**config.mk**
```make
export PLATFORM = ihp-sg13g2
export DESIGN_NAME = instr_fetch_flat
export DESIGN_NICKNAME = d
export VERILOG_FILES = /design/src/rtl/instr_fetch_pkg.sv /design/src/rtl/instr_fetch_if.sv /design/src/rtl/instr_fetch_queue.sv /design/src/rtl/instr_fetch.sv /design/src/flat_wrapper.sv
export SDC_FILE = /design/constraint.sdc
export NUM_CORES = 1
export LEC_CHECK = 0
export ABC_AREA = 1
export BUFFER_PORTS_ARGS = -buffer_cell sg13g2_buf_4
export CAP_MARGIN = 10
export CORE_ASPECT_RATIO = 0.7
export CORE_MARGIN = 20
export CORE_UTILIZATION = 60
export CTS_CLUSTER_SIZE = 5
export DETAILED_ROUTE_END_ITERATION = 12
export MAX_ROUTING_LAYER = Metal4
export PLACE_DENSITY = 0.91
export SYNTH_ARGS = -nofsm -noshare
export SYNTH_HDL_FRONTEND = slang
export SYNTH_SLANG_ARGS = --single-unit
export TNS_END_PERCENT = 1
```
**constraint.sdc**
```tcl
create_clock -name clock -period 3.2 [get_ports clock]
set_clock_uncertainty 0.15 [all_clocks]
set_input_delay 0.48 -clock clock [delete_from_list [all_inputs] [get_ports clock]]
set_output_delay 0.48 -clock clock [all_outputs]
set_load 0.005 [all_outputs]
```
**src/rtl/instr_fetch_pkg.sv**
```systemverilog
// Shared widths, defaults and the queue entry type for the instruction fetch stage.
package instr_fetch_pkg;

  localparam int ADDR_W      = 16;
  localparam int INSTR_W     = 16;
  localparam int Q_DEPTH_DEF = 2;

  typedef struct packed {
    logic [ADDR_W-1:0]  pc;
    logic [INSTR_W-1:0] instr;
  } fetch_entry_t;

  // Width needed to count 0..depth inclusive.
  function automatic int cnt_width(input int depth);
    return $clog2(depth + 1);
  endfunction

endpackage

```
**src/rtl/instr_fetch_if.sv**
```systemverilog
// Fetch-to-decode valid/ready channel carrying an instruction word and its address.
interface instr_fetch_if;
  import instr_fetch_pkg::*;

  logic               ir_valid;
  logic [INSTR_W-1:0] ir_data;
  logic [ADDR_W-1:0]  ir_pc;
  logic               ir_ready;

  modport master (output ir_valid, output ir_data, output ir_pc, input ir_ready);
  modport slave  (input ir_valid, input ir_data, input ir_pc, output ir_ready);

endinterface

```
**src/rtl/instr_fetch_queue.sv**
```systemverilog
// Show-ahead synchronous FIFO of fetched words; flush empties it in one cycle.
module instr_fetch_queue
  import instr_fetch_pkg::*;
#(
  parameter  int DEPTH = Q_DEPTH_DEF,
  localparam int CNT_W = cnt_width(DEPTH),
  localparam int PTR_W = (DEPTH > 1) ? $clog2(DEPTH) : 1
) (
  input  logic             clock,
  input  logic             reset,
  input  logic             push_i,
  input  fetch_entry_t     entry_i,
  input  logic             pop_i,
  input  logic             flush_i,
  output logic [CNT_W-1:0] occ_o,
  output fetch_entry_t     head_o
);

  fetch_entry_t     mem_q [DEPTH];
  logic [PTR_W-1:0] wr_ptr_q, wr_ptr_d;
  logic [PTR_W-1:0] rd_ptr_q, rd_ptr_d;
  logic [CNT_W-1:0] occ_q, occ_d;
  logic             do_push, do_pop;

  function automatic logic [PTR_W-1:0] next_ptr(input logic [PTR_W-1:0] ptr);
    return (ptr == PTR_W'(DEPTH - 1)) ? '0 : ptr + 1'b1;
  endfunction

  assign do_push = push_i & ~flush_i;
  assign do_pop  = pop_i & ~flush_i;

  // NOTE: every variable gets a default at the top of always_comb so no path leaves it unassigned (no latch).
  always_comb begin
    wr_ptr_d = wr_ptr_q;
    rd_ptr_d = rd_ptr_q;
    occ_d    = occ_q;
    if (flush_i) begin
      wr_ptr_d = '0;
      rd_ptr_d = '0;
      occ_d    = '0;
    end else begin
      if (do_push) wr_ptr_d = next_ptr(wr_ptr_q);
      if (do_pop)  rd_ptr_d = next_ptr(rd_ptr_q);
      occ_d = occ_q + CNT_W'(do_push) - CNT_W'(do_pop);
    end
  end

  // NOTE: sequential state uses non-blocking assignments so all registers update from pre-edge values.
  always_ff @(posedge clock) begin
    if (reset) begin
      wr_ptr_q <= '0;
      rd_ptr_q <= '0;
      occ_q    <= '0;
    end else begin
      wr_ptr_q <= wr_ptr_d;
      rd_ptr_q <= rd_ptr_d;
      occ_q    <= occ_d;
    end
  end

  // NOTE: storage is deliberately not reset; occupancy alone decides which entries are visible.
  always_ff @(posedge clock) begin
    if (do_push) mem_q[wr_ptr_q] <= entry_i;
  end

  assign occ_o  = occ_q;
  assign head_o = (occ_q == '0) ? '0 : mem_q[rd_ptr_q];

endmodule

```
**src/rtl/instr_fetch.sv**
```systemverilog
// Fetch stage: one ROM read per cycle at the PC, credit-limited by the queue, flushed on a taken jump.
module instr_fetch
  import instr_fetch_pkg::*;
#(
  parameter int Q_DEPTH = Q_DEPTH_DEF
) (
  input  logic               clock,
  input  logic               reset,
  input  logic [ADDR_W-1:0]  pc_addr,
  output logic               pc_adv,
  input  logic               jump_taken,
  output logic               imem_req,
  output logic [ADDR_W-1:0]  imem_addr,
  input  logic [INSTR_W-1:0] imem_rdata,
  instr_fetch_if.master      dec
);

  localparam int CNT_W = cnt_width(Q_DEPTH);
  localparam int CRD_W = CNT_W + 1;

  logic              inflight_q, inflight_d;
  logic [ADDR_W-1:0] req_pc_q, req_pc_d;
  logic              post_rst_q;
  logic [CNT_W-1:0]  occ;
  logic [CRD_W-1:0]  credit;
  logic              ir_valid, pop, push, req;
  fetch_entry_t      head, entry;

  // Words already queued plus the one in flight must leave room for the read issued now.
  always_comb begin
    ir_valid   = (occ != '0) & ~reset;
    pop        = ir_valid & dec.ir_ready & ~jump_taken;
    push       = inflight_q & ~jump_taken;
    credit     = {1'b0, occ} + CRD_W'(inflight_q) - CRD_W'(pop);
    req        = ~reset & ~post_rst_q & ~jump_taken & (credit < CRD_W'(Q_DEPTH));
    inflight_d = req;
    req_pc_d   = req ? pc_addr : req_pc_q;
  end

  always_ff @(posedge clock) begin
    if (reset) begin
      inflight_q <= 1'b0;
      req_pc_q   <= '0;
      post_rst_q <= 1'b1;
    end else begin
      inflight_q <= inflight_d;
      req_pc_q   <= req_pc_d;
      post_rst_q <= 1'b0;
    end
  end

  assign entry = '{pc: req_pc_q, instr: imem_rdata};

  instr_fetch_queue #(.DEPTH(Q_DEPTH)) u_queue (
    .clock   (clock),
    .reset   (reset),
    .push_i  (push),
    .entry_i (entry),
    .pop_i   (pop),
    .flush_i (jump_taken),
    .occ_o   (occ),
    .head_o  (head)
  );

  assign imem_req     = req;
  assign imem_addr    = pc_addr;
  assign pc_adv       = req;
  assign dec.ir_valid = ir_valid;
  assign dec.ir_data  = head.instr;
  assign dec.ir_pc    = head.pc;

endmodule
```
**src/flat_wrapper.sv**
```systemverilog
// flat-port wrapper written by rule: the top's interface ports become plain ports
module instr_fetch_flat import instr_fetch_pkg::*;
#(
  parameter int Q_DEPTH = Q_DEPTH_DEF
)
  (clock, reset, pc_addr, pc_adv, jump_taken, imem_req, imem_addr, imem_rdata, dec_ir_valid, dec_ir_data, dec_ir_pc, dec_ir_ready);
  instr_fetch_if dec_i ();
  input  logic clock;
  input  logic reset;
  input  logic [ADDR_W-1:0] pc_addr;
  output logic pc_adv;
  input  logic jump_taken;
  output logic imem_req;
  output logic [ADDR_W-1:0] imem_addr;
  input  logic [INSTR_W-1:0] imem_rdata;
  output wire logic [$bits(dec_i.ir_valid)-1:0] dec_ir_valid;
  output wire logic [$bits(dec_i.ir_data)-1:0] dec_ir_data;
  output wire logic [$bits(dec_i.ir_pc)-1:0] dec_ir_pc;
  input wire logic [$bits(dec_i.ir_ready)-1:0] dec_ir_ready;
  assign dec_ir_valid = dec_i.ir_valid;
  assign dec_ir_data = dec_i.ir_data;
  assign dec_ir_pc = dec_i.ir_pc;
  assign dec_i.ir_ready = dec_ir_ready;
  instr_fetch #(.Q_DEPTH(Q_DEPTH)) u_core (.clock(clock), .reset(reset), .pc_addr(pc_addr), .pc_adv(pc_adv), .jump_taken(jump_taken), .imem_req(imem_req), .imem_addr(imem_addr), .imem_rdata(imem_rdata), .dec(dec_i));
endmodule
```
# [Word-level counts from Yosys, hierarchy flattened]
# Memory sizes are Yosys's and may differ from the RTL's. A register that Yosys moved wholly into a read port is not among the register bits.
# Cells that the tools add are included.
[word_totals] regBits=22 latchBits=0 mem_bits_rw=64 mem_bits_ro=0 input_bits=36 output_inout_bits=51 word_cells=37 memories=1
[mem_list] name="u_core.u_queue.mem_q" depth=2 width=32 read_ports=1 rd_clocked_by_memory_dff=1 write_ports=1 line="instr_fetch_queue.sv:19" source="fetch_entry_t mem_q [DEPTH];"
[classes] addsub=6 n_mul=0 div_mod_pow=0 order_cmp=1 n_eq_ne=0 shift=0 mux=8 n_bitwise=12 reduce_logical=3
[ops] cell="two-way mux 32 bit" n=1
[ops] cell="bitwise AND 1 bit" n=9
[ops] cell="two-way mux 1 bit" n=7
[ops] cell="adder 2 x 1 -> 3 bit" n=1
[ops] cell="less-than comparator 3 x 2 -> 1 bit (second input constant)" n=1
[ops] cell="inverter 1 bit" n=3
[ops] cell="subtractor 3 x 1 -> 3 bit" n=1
[ops] cell="adder 1 bit (second input constant)" n=2
[ops] cell="adder 2 x 1 -> 2 bit" n=1
[ops] cell="logical NOT 2 bit" n=1
[ops] cell="nonzero test 2 bit" n=1
[ops] cell="OR reduction 2 bit" n=1
[ops] cell="subtractor 2 x 1 -> 2 bit" n=1

# [Depth between registers and ports, before layout]
# Gate-level depths: netlist of run 1.
[depth] word_depth=7 mapped_depth=12 depth_no_buf=11

# [Hierarchy]
# From an unflattened synthesis of run 1, not the netlist that was laid out.
[unflattened] hier_cells=522 hier_area_um2=8108.6
[modules_own_cells] mod="instr_fetch_queue" n_inst=1 cells_each=382 area_each_um2=6199.8 seq_area_each_um2=3380.2
[modules_own_cells] mod="instr_fetch" n_inst=1 cells_each=140 area_each_um2=1908.7 seq_area_each_um2=881.8

# [Least setup slack after synthesis of run 1]
# No wires, ideal clock.
[synth_path] path_type="input port to output port" from="input port dec_ir_ready" to="output port pc_adv" t_arrival_ps=1277 t_required_ps=2570 path_slack_ps=1293 cell_stages=10 path_buffers=2 cell_sequence="nor2b_2 nand3_1 nand2_1 nand2_1 nand2_1 nand2_2 nand2_2 buf_2 inv_1 buf_1"
[synth_via] elab_chain_len=5
[synth_lines] item="start: declaration" line="flat_wrapper.sv:19" source="input wire logic [$bits(dec_i.ir_ready)-1:0] dec_ir_ready;"
[synth_lines] item="bitwise AND 1 bit (2 in series)" line="instr_fetch.sv:32" source="pop = ir_valid & dec.ir_ready & ~jump_taken;"
[synth_lines] item="subtractor 3 x 1 -> 3 bit" line="instr_fetch.sv:34" source="credit = {1'b0, occ} + CRD_W'(inflight_q) - CRD_W'(pop);"
[synth_lines] item="less-than comparator 3 x 2 -> 1 bit" line="instr_fetch.sv:35" source="req = ~reset & ~post_rst_q & ~jump_taken & (credit < CRD_W'(Q_DEPTH));"
[synth_lines] item="bitwise AND 1 bit" line="instr_fetch.sv:35"
[synth_lines] item="end: declaration" line="flat_wrapper.sv:11" source="output logic pc_adv;"
# Every way passes these cells.

==> metrics.log, run 1 <==
INFO  metric status = finished, violations left
INFO  metric failed_checks = fanout limit
INFO  metric critPathRequiredTime = approximately 2.6 ns
INFO  metric critPathBufInv = 5
INFO  metric ctsResizeCount = 0
INFO  metric cts_buffer_depth = 2
INFO  metric initial_core_util = 0.620
INFO  metric power_share_of_the_sequential_group = 0.660
INFO  metric postCtsSetupBuffers = 0
INFO  metric grt_use_total = 0.125
INFO  metric drv_cap = 0
INFO  metric core_region_area = 12100 um2
INFO  metric power.ir.vdd_worst = 2.80 mV
INFO  metric intPower = 2.06 mW
INFO  metric worst_setup_path_end_kind = output pin
INFO  metric worstPathMaxFanout = 7
INFO  metric drt-total-wl = 14800 um
INFO  metric setup_viol = 0
INFO  metric drt_iter0_drc = 187
INFO  metric insertion_delay = 0.33 ns
INFO  metric cts-buffers-inserted = 17
INFO  metric setup_tns = 0 ns
INFO  metric drv_fanout = 1
INFO  metric worstSetupPathType = reg -> out
INFO  metric synthesis.yosys.warnings = 1
INFO  metric syn_to_final_growth = 30.4%
INFO  metric pin_count = 87
INFO  metric final_hold_vio_count = 0
INFO  metric crit_path_cell_trace = inv_1 -> buf_1 -> buf_1 -> buf_1 -> nand2_1 -> a21oi_1 -> buf_4
INFO  metric fp-row-count = 24
INFO  metric die_height = 134 um
INFO  metric yosysUniqueCellTypes = 18
INFO  metric full_die_area = 23200 um2
INFO  metric critPathArrivalTime = around 1.5 ns
INFO  metric p_clk_frac = 0.269
INFO  metric ant_nets = 0
INFO  metric fin_worst_hold_slack = 0.0946 ns
INFO  metric static_leakage = 216 nW
INFO  metric h_tree_level_count = 4
INFO  metric total_power_divided_by_cell_area = 251 nW/um2
INFO  metric fmax = 462 MHz
INFO  metric grt_pass1_vias = 3790
INFO  metric min_path_type = in -> reg
INFO  metric nets = about 730
INFO  metric post_syn_area_per_cell = 14.8 um2
INFO  metric globalplace.congestion = 0.658
INFO  metric timing.final.crit_period = 2.16 ns
INFO  metric placement.io_buffers = 86
INFO  metric layout-drive-gt1-share = 0.154
INFO  metric overflow = 0
INFO  metric nWellTaps = 0
INFO  metric worst_setup_path_start_kind = register
INFO  metric synth_seq_area_share = 0.568
INFO  metric count_of_hold_buffers_inserted_by_post_cts_repair = 0
INFO  metric synth_area = 7500 um2
INFO  metric numClockSinks = a little under 90
INFO  metric grt_max_degree = 17
INFO  metric grt_pass1_wl = 23900 um
INFO  metric die_width = 174 um
INFO  metric slowest_stage = sg13g2_dfrbpq_1
INFO  metric count_of_state_elements_after_synthesis = 87
INFO  metric critPathTopFamily = buffers and inverters
INFO  metric tritoncts = done
INFO  metric initial_antenna_violation_count = 0
INFO  metric insertedDiodeCount = 0
INFO  metric total_switching_power = 0.398 mW
INFO  metric post-dp-hpwl = 11800 um
INFO  metric drv_slew = 0
INFO  metric worst-slew-pin-transition = ~0.22 ns
INFO  metric synthCells = 508
INFO  metric drc_errors = 0
INFO  metric detail_route.vias_per_cell = approximately 5.2
INFO  metric post-layout-total-power = 2.45 mW
INFO  metric drtPass1Iterations = 4
INFO  metric worst_path_largest_cell_delay = around 0.22 ns
INFO  metric vias = 3643
INFO  metric slew-limit-headroom = 0.914
INFO  metric detail_route.wl_per_cell = 21.1 um
INFO  metric critical-path-top-cell-by-count = sg13g2_buf_1
INFO  metric layout.core_utilization = 0.808
INFO  metric finalCritPeriodShare = 0.677
INFO  metric switching_share = 0.162
INFO  metric cts.clk_slew.worst_paths = 0.04 ns
INFO  metric power_frac_comb = 0.071
INFO  metric unrepaired_setup_endpoints_after_global_routing = no
INFO  metric clk_root_buffer_cell = sg13g2_buf_4
flip-flops by register name, indices dropped and copies added (netlist names), named ones only:
name / count
u_core.u_queue.mem_q: 64
u_core.req_pc_q: 16
u_core.u_queue.occ_o: 2
u_core.inflight_q: 1
u_core.post_rst_q: 1
u_core.u_queue.rd_ptr_q: 1
u_core.u_queue.wr_ptr_q: 1
power by group through the flow:
stage	clock (mW)	combinational, mW	sequential, mW
floorplan	0	0.105	1.62
global placement	0	0.159	1.63
detailed placement	0	0.169	1.63
CTS	0.671	0.172	1.62
global route	0.705	0.197	1.62
finish	0.661	0.174	1.62
per-stage QoR:
step | std cells | worst slack (ns) | area, um2
finish | 702 | 1.04 | 9790
global placement | 676 | 1.27 | 9350
detailed placement | 676 | 1.23 | 9350
global route | 702 | 0.887 | 9790
floorplan | 594 | 1.29 | 8130
CTS | 702 | 1.03 | 9790
kinds of logic (layout without fill, tap and decap cells):
family,after synthesis,after routing,share of synthesized area
XOR/XNOR,2,2,0.00387
AO/OA/AOI/OAI,101,101,0.122
other,1,87,0.000967
buffers and inverters,101,209,0.0844
AND/OR/NAND/NOR,216,216,0.221
flip-flops,87,87,0.568
layer usage:
layer	global-route usage	vias to the layer above	wire length [um]
Metal5	-	-	0
Metal4	0.000201	0	449
Metal3	0.134	89	6280
Metal2	0.239	1610	8110
Metal1	-	1944	-
Yosys cell counts:
cell type,count,area share
sg13g2_nand2_1,169,0.16
sg13g2_dfrbpq_1,87,0.57
sg13g2_o21ai_1,67,0.081
sg13g2_inv_1,56,0.041
sg13g2_buf_1,44,0.043
sg13g2_a21oi_1,34,0.041
sg13g2_nand3_1,17,0.021
sg13g2_nor2b_1,17,0.021
sg13g2_nor2_1,5,0.0048
sg13g2_nand2_2,2,0.0029
sg13g2_nand2b_1,2,0.0024
sg13g2_nor2_2,2,0.0029
sg13g2_buf_2,1,0.0012
sg13g2_nand4_1,1,0.0015
sg13g2_nor2b_2,1,0.0017
sg13g2_tiehi,1,0.00097
sg13g2_xnor2_1,1,0.0019
sg13g2_xor2_1,1,0.0019
worst paths after layout:
check,from,end,slack (ns),cells past startpoint
min reg2reg,u_core.u_queue.mem_q[1][5]$_DFFE_PP_,u_core.u_queue.mem_q[1][5]$_DFFE_PP_,0.14,2
max,register,dec_ir_data[11],1.04,7
min,reset,u_core.post_rst_q$_DFF_P_,0.09,1
max reg2reg,u_core.u_queue.occ_o[0]$_SDFF_PP0_,u_core.req_pc_q[6]$_SDFFE_PP0P_,1.55,12
area by class of cell:
cell class | instances | area (um2)
clock inverters | 9 | 49.0
clock buffers | 17 | 392
inverters | 56 | 305
tie cells | 87 | 631
multi-input cells | 319 | 2600
fillers | 472 | 2320
flip-flops and latches | 87 | 4260
repair buffers | 127 | 1550
layout by cell type (no fill, tap or decap):
| cell | n |
|---|---|
| sg13g2_a21oi_1 | 34 |
| sg13g2_buf_1 | 41 |
| sg13g2_buf_4 | 87 |
| sg13g2_buf_8 | 16 |
| sg13g2_dfrbpq_1 | 87 |
| sg13g2_inv_1 | 65 |
| sg13g2_nand2_1 | 169 |
| sg13g2_nand2_2 | 2 |
| sg13g2_nand2b_1 | 2 |
| sg13g2_nand3_1 | 17 |
| sg13g2_nand4_1 | 1 |
| sg13g2_nor2_1 | 5 |
| sg13g2_nor2_2 | 2 |
| sg13g2_nor2b_1 | 17 |
| sg13g2_nor2b_2 | 1 |
| sg13g2_o21ai_1 | 67 |
| sg13g2_tiehi | 87 |
| sg13g2_xnor2_1 | 1 |
| sg13g2_xor2_1 | 1 |
(Power assumes the default switching activity.)
==> run 2, diff against run 1 <==
--- a/config.mk
+++ b/config.mk
@@ -5,16 +5,16 @@
 export SDC_FILE = /design/constraint.sdc
 export NUM_CORES = 1
 export LEC_CHECK = 0
-export ABC_AREA = 1
+export ABC_AREA = 0
 export BUFFER_PORTS_ARGS = -buffer_cell sg13g2_buf_4
 export CAP_MARGIN = 10
 export CORE_ASPECT_RATIO = 0.7
 export CORE_MARGIN = 20
-export CORE_UTILIZATION = 60
+export CORE_UTILIZATION = 55
 export CTS_CLUSTER_SIZE = 5
 export DETAILED_ROUTE_END_ITERATION = 12
 export MAX_ROUTING_LAYER = Metal4
-export PLACE_DENSITY = 0.91
+export PLACE_DENSITY = 0.85
 export SYNTH_ARGS = -nofsm -noshare
 export SYNTH_HDL_FRONTEND = slang
 export SYNTH_SLANG_ARGS = --single-unit
==> constraint.sdc (replaced) <==
create_clock -name clock -period 2.02 [get_ports clock]
set_clock_uncertainty 0.15 [all_clocks]
set_input_delay 0.303 -clock clock [delete_from_list [all_inputs] [get_ports clock]]
set_output_delay 0.303 -clock clock [all_outputs]
set_load 0.005 [all_outputs]
==> run 2 against run 1 <==
The flow still finishes with violations (fanout limit). Sequential cell count unchanged. Combinational power is 59% higher. Die area grew 4.2%. Worst setup slack lost 0.96 ns. Register-to-register slack worse by 1.1 ns. Final area rose by 0.37%.
==> metrics.log, run 2 <==
INFO  metric drt_iter0_drc = 85 (-55%)
INFO  metric count_of_state_elements_after_synthesis = 87 (unchanged)
INFO  metric nets = 588 (-20%)
INFO  metric critPathRequiredTime = 1.57 ns (-1.00 ns)
INFO  metric min_path_type = in -> reg
INFO  metric layout.cells.most_common_list = sg13g2_buf_4, sg13g2_dfrbpq_1, sg13g2_tiehi, sg13g2_mux2_1, sg13g2_nand2_1
INFO  metric final_hold_vio_count = 0 (unchanged)
INFO  metric post_syn_area_per_cell = 21.0 um2 (+42%)
INFO  metric finalCritPeriodShare = 0.965
INFO  metric synth_seq_area_share = 0.586 (+0.0180)
INFO  metric timing.hold.worst_path_depth = 2 (+1)
INFO  metric wl_metal4 = 69 um (-85%)
INFO  metric yosysMostFrequentCell = sg13g2_dfrbpq_1
INFO  metric dpl.cell_count = 515 (-24%)
INFO  metric synth.area.top_cells = sg13g2_dfrbpq_1, sg13g2_mux2_1, sg13g2_a21oi_1, sg13g2_nand2b_1, sg13g2_nand2_1
INFO  metric worstSetupPathType = in -> out
INFO  metric yosys-top-cells-count = sg13g2_dfrbpq_1, sg13g2_mux2_1, sg13g2_nand2_1
INFO  metric insertion_delay = 0.33 ns (about the same)
INFO  metric initial_core_util = 0.584 (-0.0358)
INFO  metric worst_setup_path_start_kind = input pin
INFO  metric drtPass1Iterations = 4 (unchanged)
INFO  metric overflow = 0 (unchanged)
INFO  metric worst_setup_path_end_kind = output pin
INFO  metric max_flop_register = u_core.u_queue.mem_q
INFO  metric power_frac_comb = 0.071 (about the same)
INFO  metric drc_errors = 0 (unchanged)
INFO  metric fp-row-count = 24 (unchanged)
INFO  metric initial_antenna_violation_count = 0 (unchanged)
INFO  metric drv_slew = 0 (unchanged)
INFO  metric leading_cell_type_in_the_layout_fill_and_taps_excluded = sg13g2_buf_4
INFO  metric die_height = 136 um (+2.0%)
INFO  metric yosysUniqueCellTypes = 23 (+5)
INFO  metric detail_route.vias_per_cell = 4.99 (-3.9%)
INFO  metric slew-limit-headroom = 0.838 (-0.0760)
INFO  metric drt-total-wl = 13300 um (-10%)
INFO  metric fmax = 513 MHz
INFO  metric clk_root_buffer_cell = sg13g2_buf_4
INFO  metric post-dp-hpwl = 10400 um (-12%)
INFO  metric r2r_start = u_core.inflight_q$_SDFF_PP0_
INFO  metric multiplexer_fraction_of_the_synthesized_cell_area = 0.202 (+0.202)
INFO  metric vias = 2788 (-23%)
INFO  metric ant_nets = 0 (unchanged)
INFO  metric synthCells = 347 (-32%)
INFO  metric setup_viol = 0 (unchanged)
INFO  metric pin_count = 87 (unchanged)
INFO  metric compound_cell_area_share_of_the_yosys_netlist = 0.0424 (-0.0797)
INFO  metric grt_pass1_vias = 3010 (-21%)
INFO  metric worstPathMaxFanout = 8 (+1)
INFO  metric full_die_area = 24200 um2 (+4.2%)
INFO  metric insertedDiodeCount = 0 (unchanged)
INFO  metric synthesis.yosys.warnings = 1 (unchanged)
INFO  metric timing.final.crit_period = 1.95 ns
INFO  metric wl_metal3 = 5570 um (-11%)
INFO  metric failed_checks = fanout limit
INFO  metric switching_share = 0.152 (-0.0105)
INFO  metric nWellTaps = 0 (unchanged)
INFO  metric synth_area = 7270 um2 (-3.1%)
INFO  metric ff2ff_path_depth = 6 (-6)
INFO  metric cts.clk_slew.worst_paths = 0.03 ns (about the same)
INFO  metric globalplace.congestion = 0.621 (-5.6%)
INFO  metric drv_fanout = 1 (unchanged)
INFO  metric grt_use_total = 0.105 (-0.0203)
INFO  metric post_synth_xor_area_fraction = 0.00599 (+0.00212)
INFO  metric cp_startpoint = reset
INFO  metric critPathArrivalTime = 1.50 ns (-0.03 ns)
INFO  metric power.ir.vdd_worst = 4.47 mV (+60%)
INFO  metric cts_buffer_depth = 2 (unchanged)
INFO  metric synth_area_leader_cell = sg13g2_dfrbpq_1
INFO  metric die_width = 177 um (+2.2%)
INFO  metric syn_to_final_growth = 35.0%
INFO  metric power_share_of_the_sequential_group = 0.660 (about the same)
INFO  metric detail_route.wl_per_cell = 23.9 um (+13%)
INFO  metric numClockSinks = 87 (unchanged)
INFO  metric post-synth-top-area-fraction = 0.586 (+0.0180)
INFO  metric placement.io_buffers = 86 (unchanged)
INFO  metric wirelength_metal2 = 7700 um (-5.0%)
INFO  metric intPower = 3.31 mW (+61%)
INFO  metric static_leakage = 242 nW (+12%)
INFO  metric largest_register_ffs = 64 (unchanged)
INFO  metric core_region_area = 12500 um2 (+2.9%)
INFO  metric worst-slew-pin-transition = 0.406 ns (+0.191 ns)
INFO  metric synth-simple-area-share = 0.115 (-0.106)
INFO  metric cts-buffers-inserted = 17 (unchanged)
INFO  metric layout-drive-gt1-share = 0.199 (+0.0447)
INFO  metric layoutNonFillerInstCount = 559 (-20%)
INFO  metric total_switching_power = 0.591 mW (+49%)
INFO  metric ctsResizeCount = 0 (unchanged)
INFO  metric ys.flop_type = sg13g2_dfrbpq_1
INFO  metric setup_tns = 0 ns (unchanged)
INFO  metric drv_cap = 0 (unchanged)
INFO  metric holdCritStartpoint = pc_addr[8]
INFO  metric grt_max_degree = 17 (unchanged)
INFO  metric status = finished, violations left
INFO  metric grt_pass1_wl = 20100 um (-16%)
INFO  metric largest_family_of_logic_cells_by_synthesized_area = multiplexers
INFO  metric p_clk_frac = 0.269 (about the same)
INFO  metric tritoncts = done
INFO  metric total_power_divided_by_cell_area = 397 nW/um2 (+58%)
INFO  metric h_tree_level_count = 4 (unchanged)
-- run 2: cell count changes in the layout (fill, tap and decap cells not counted), sizes merged, moves of 2 or more --
cell | before | now
and2 | 0 | 4
inv | 65 | 14
mux2 | 0 | 81
dlygate4sd3 | 0 | 18
nand2 | 171 | 34
nand3 | 17 | 1
nand2b | 2 | 32
o21ai | 67 | 2
a21oi | 34 | 32
buf | 144 | 137
nor3 | 0 | 2
nor2 | 7 | 5
-- run 2: worst paths after layout --
path	to	slack, ns
worst min-delay path	u_core.req_pc_q[8]$_SDFFE_PP0P_	0.02
worst max-delay path	imem_req	0.07
worst max register to register	u_core.req_pc_q[6]$_SDFFE_PP0P_	0.50
worst min register to register	u_core.u_queue.mem_q[0][7]$_DFFE_PP_	0.17
-- run 2: power groups by stage --
stage	clock network, mW	registers (mW)	logic, mW
detailed placement	0	2.60	0.250
floorplan	0	2.58	0.165
global placement	0	2.60	0.242
finish	1.05	2.58	0.277
CTS	1.07	2.58	0.254
global route	1.13	2.59	0.304
-- run 2: kinds of logic after synthesis --
kind of cell / count (synthesis)
AOI/OAI and AO/OA: 34
buffers and inverters: 43
xor gates and xnor gates: 3
and+or+nand+nor: 98
DFF: 87
muxes: 81
other: 1
-- run 2: what timing repair did --
item	CTS	global route
setup buffers	0	0
endpoints found under the hold margin	1	19
endpoints found under the setup margin	0	2
hold buffers	1	17
-- run 2: layer usage --
metal   share of wire  GRT usage
Metal2           0.58      0.196
Metal3           0.42      0.115
Metal5              0          -
Metal4         0.0052          0
-- run 2: layout make-up --
cell class / count / area, um2
Clock buffer: 17 / 392
Multi-Input combinational cell: 216 / 2660
Inverter: 5 / 27.2
Sequential cell: 87 / 4260
Tie cell: 87 / 631
Clock inverter: 9 / 49.0
Fill cell: 482 / 2630
Timing Repair Buffer: 138 / 1810
-- run 2: metrics by stage --
step	setup WS [ns]	hold WS, ns	area, um2	util	total power, mW
2_1_floorplan	0.652	0.149	7900	-	2.74
3_3_place_gp	0.438	0.158	9090	0.730	2.84
3_5_place_dp	0.379	0.160	9090	0.730	2.85
4_1_cts	0.0464	0.00128	9550	0.766	3.90
5_1_grt	-0.00226	0.000455	9820	0.789	4.01
6_report	0.0710	0.0184	9820	0.789	3.90
-- run 2: worst max-delay path: stages --
cell and delay [ns]:
sg13g2_dlygate4sd3_1 0.36, sg13g2_buf_4 0.10, sg13g2_nor2_2 0.12, sg13g2_nand4_1 0.29, sg13g2_inv_1 0.18, sg13g2_buf_4 0.14
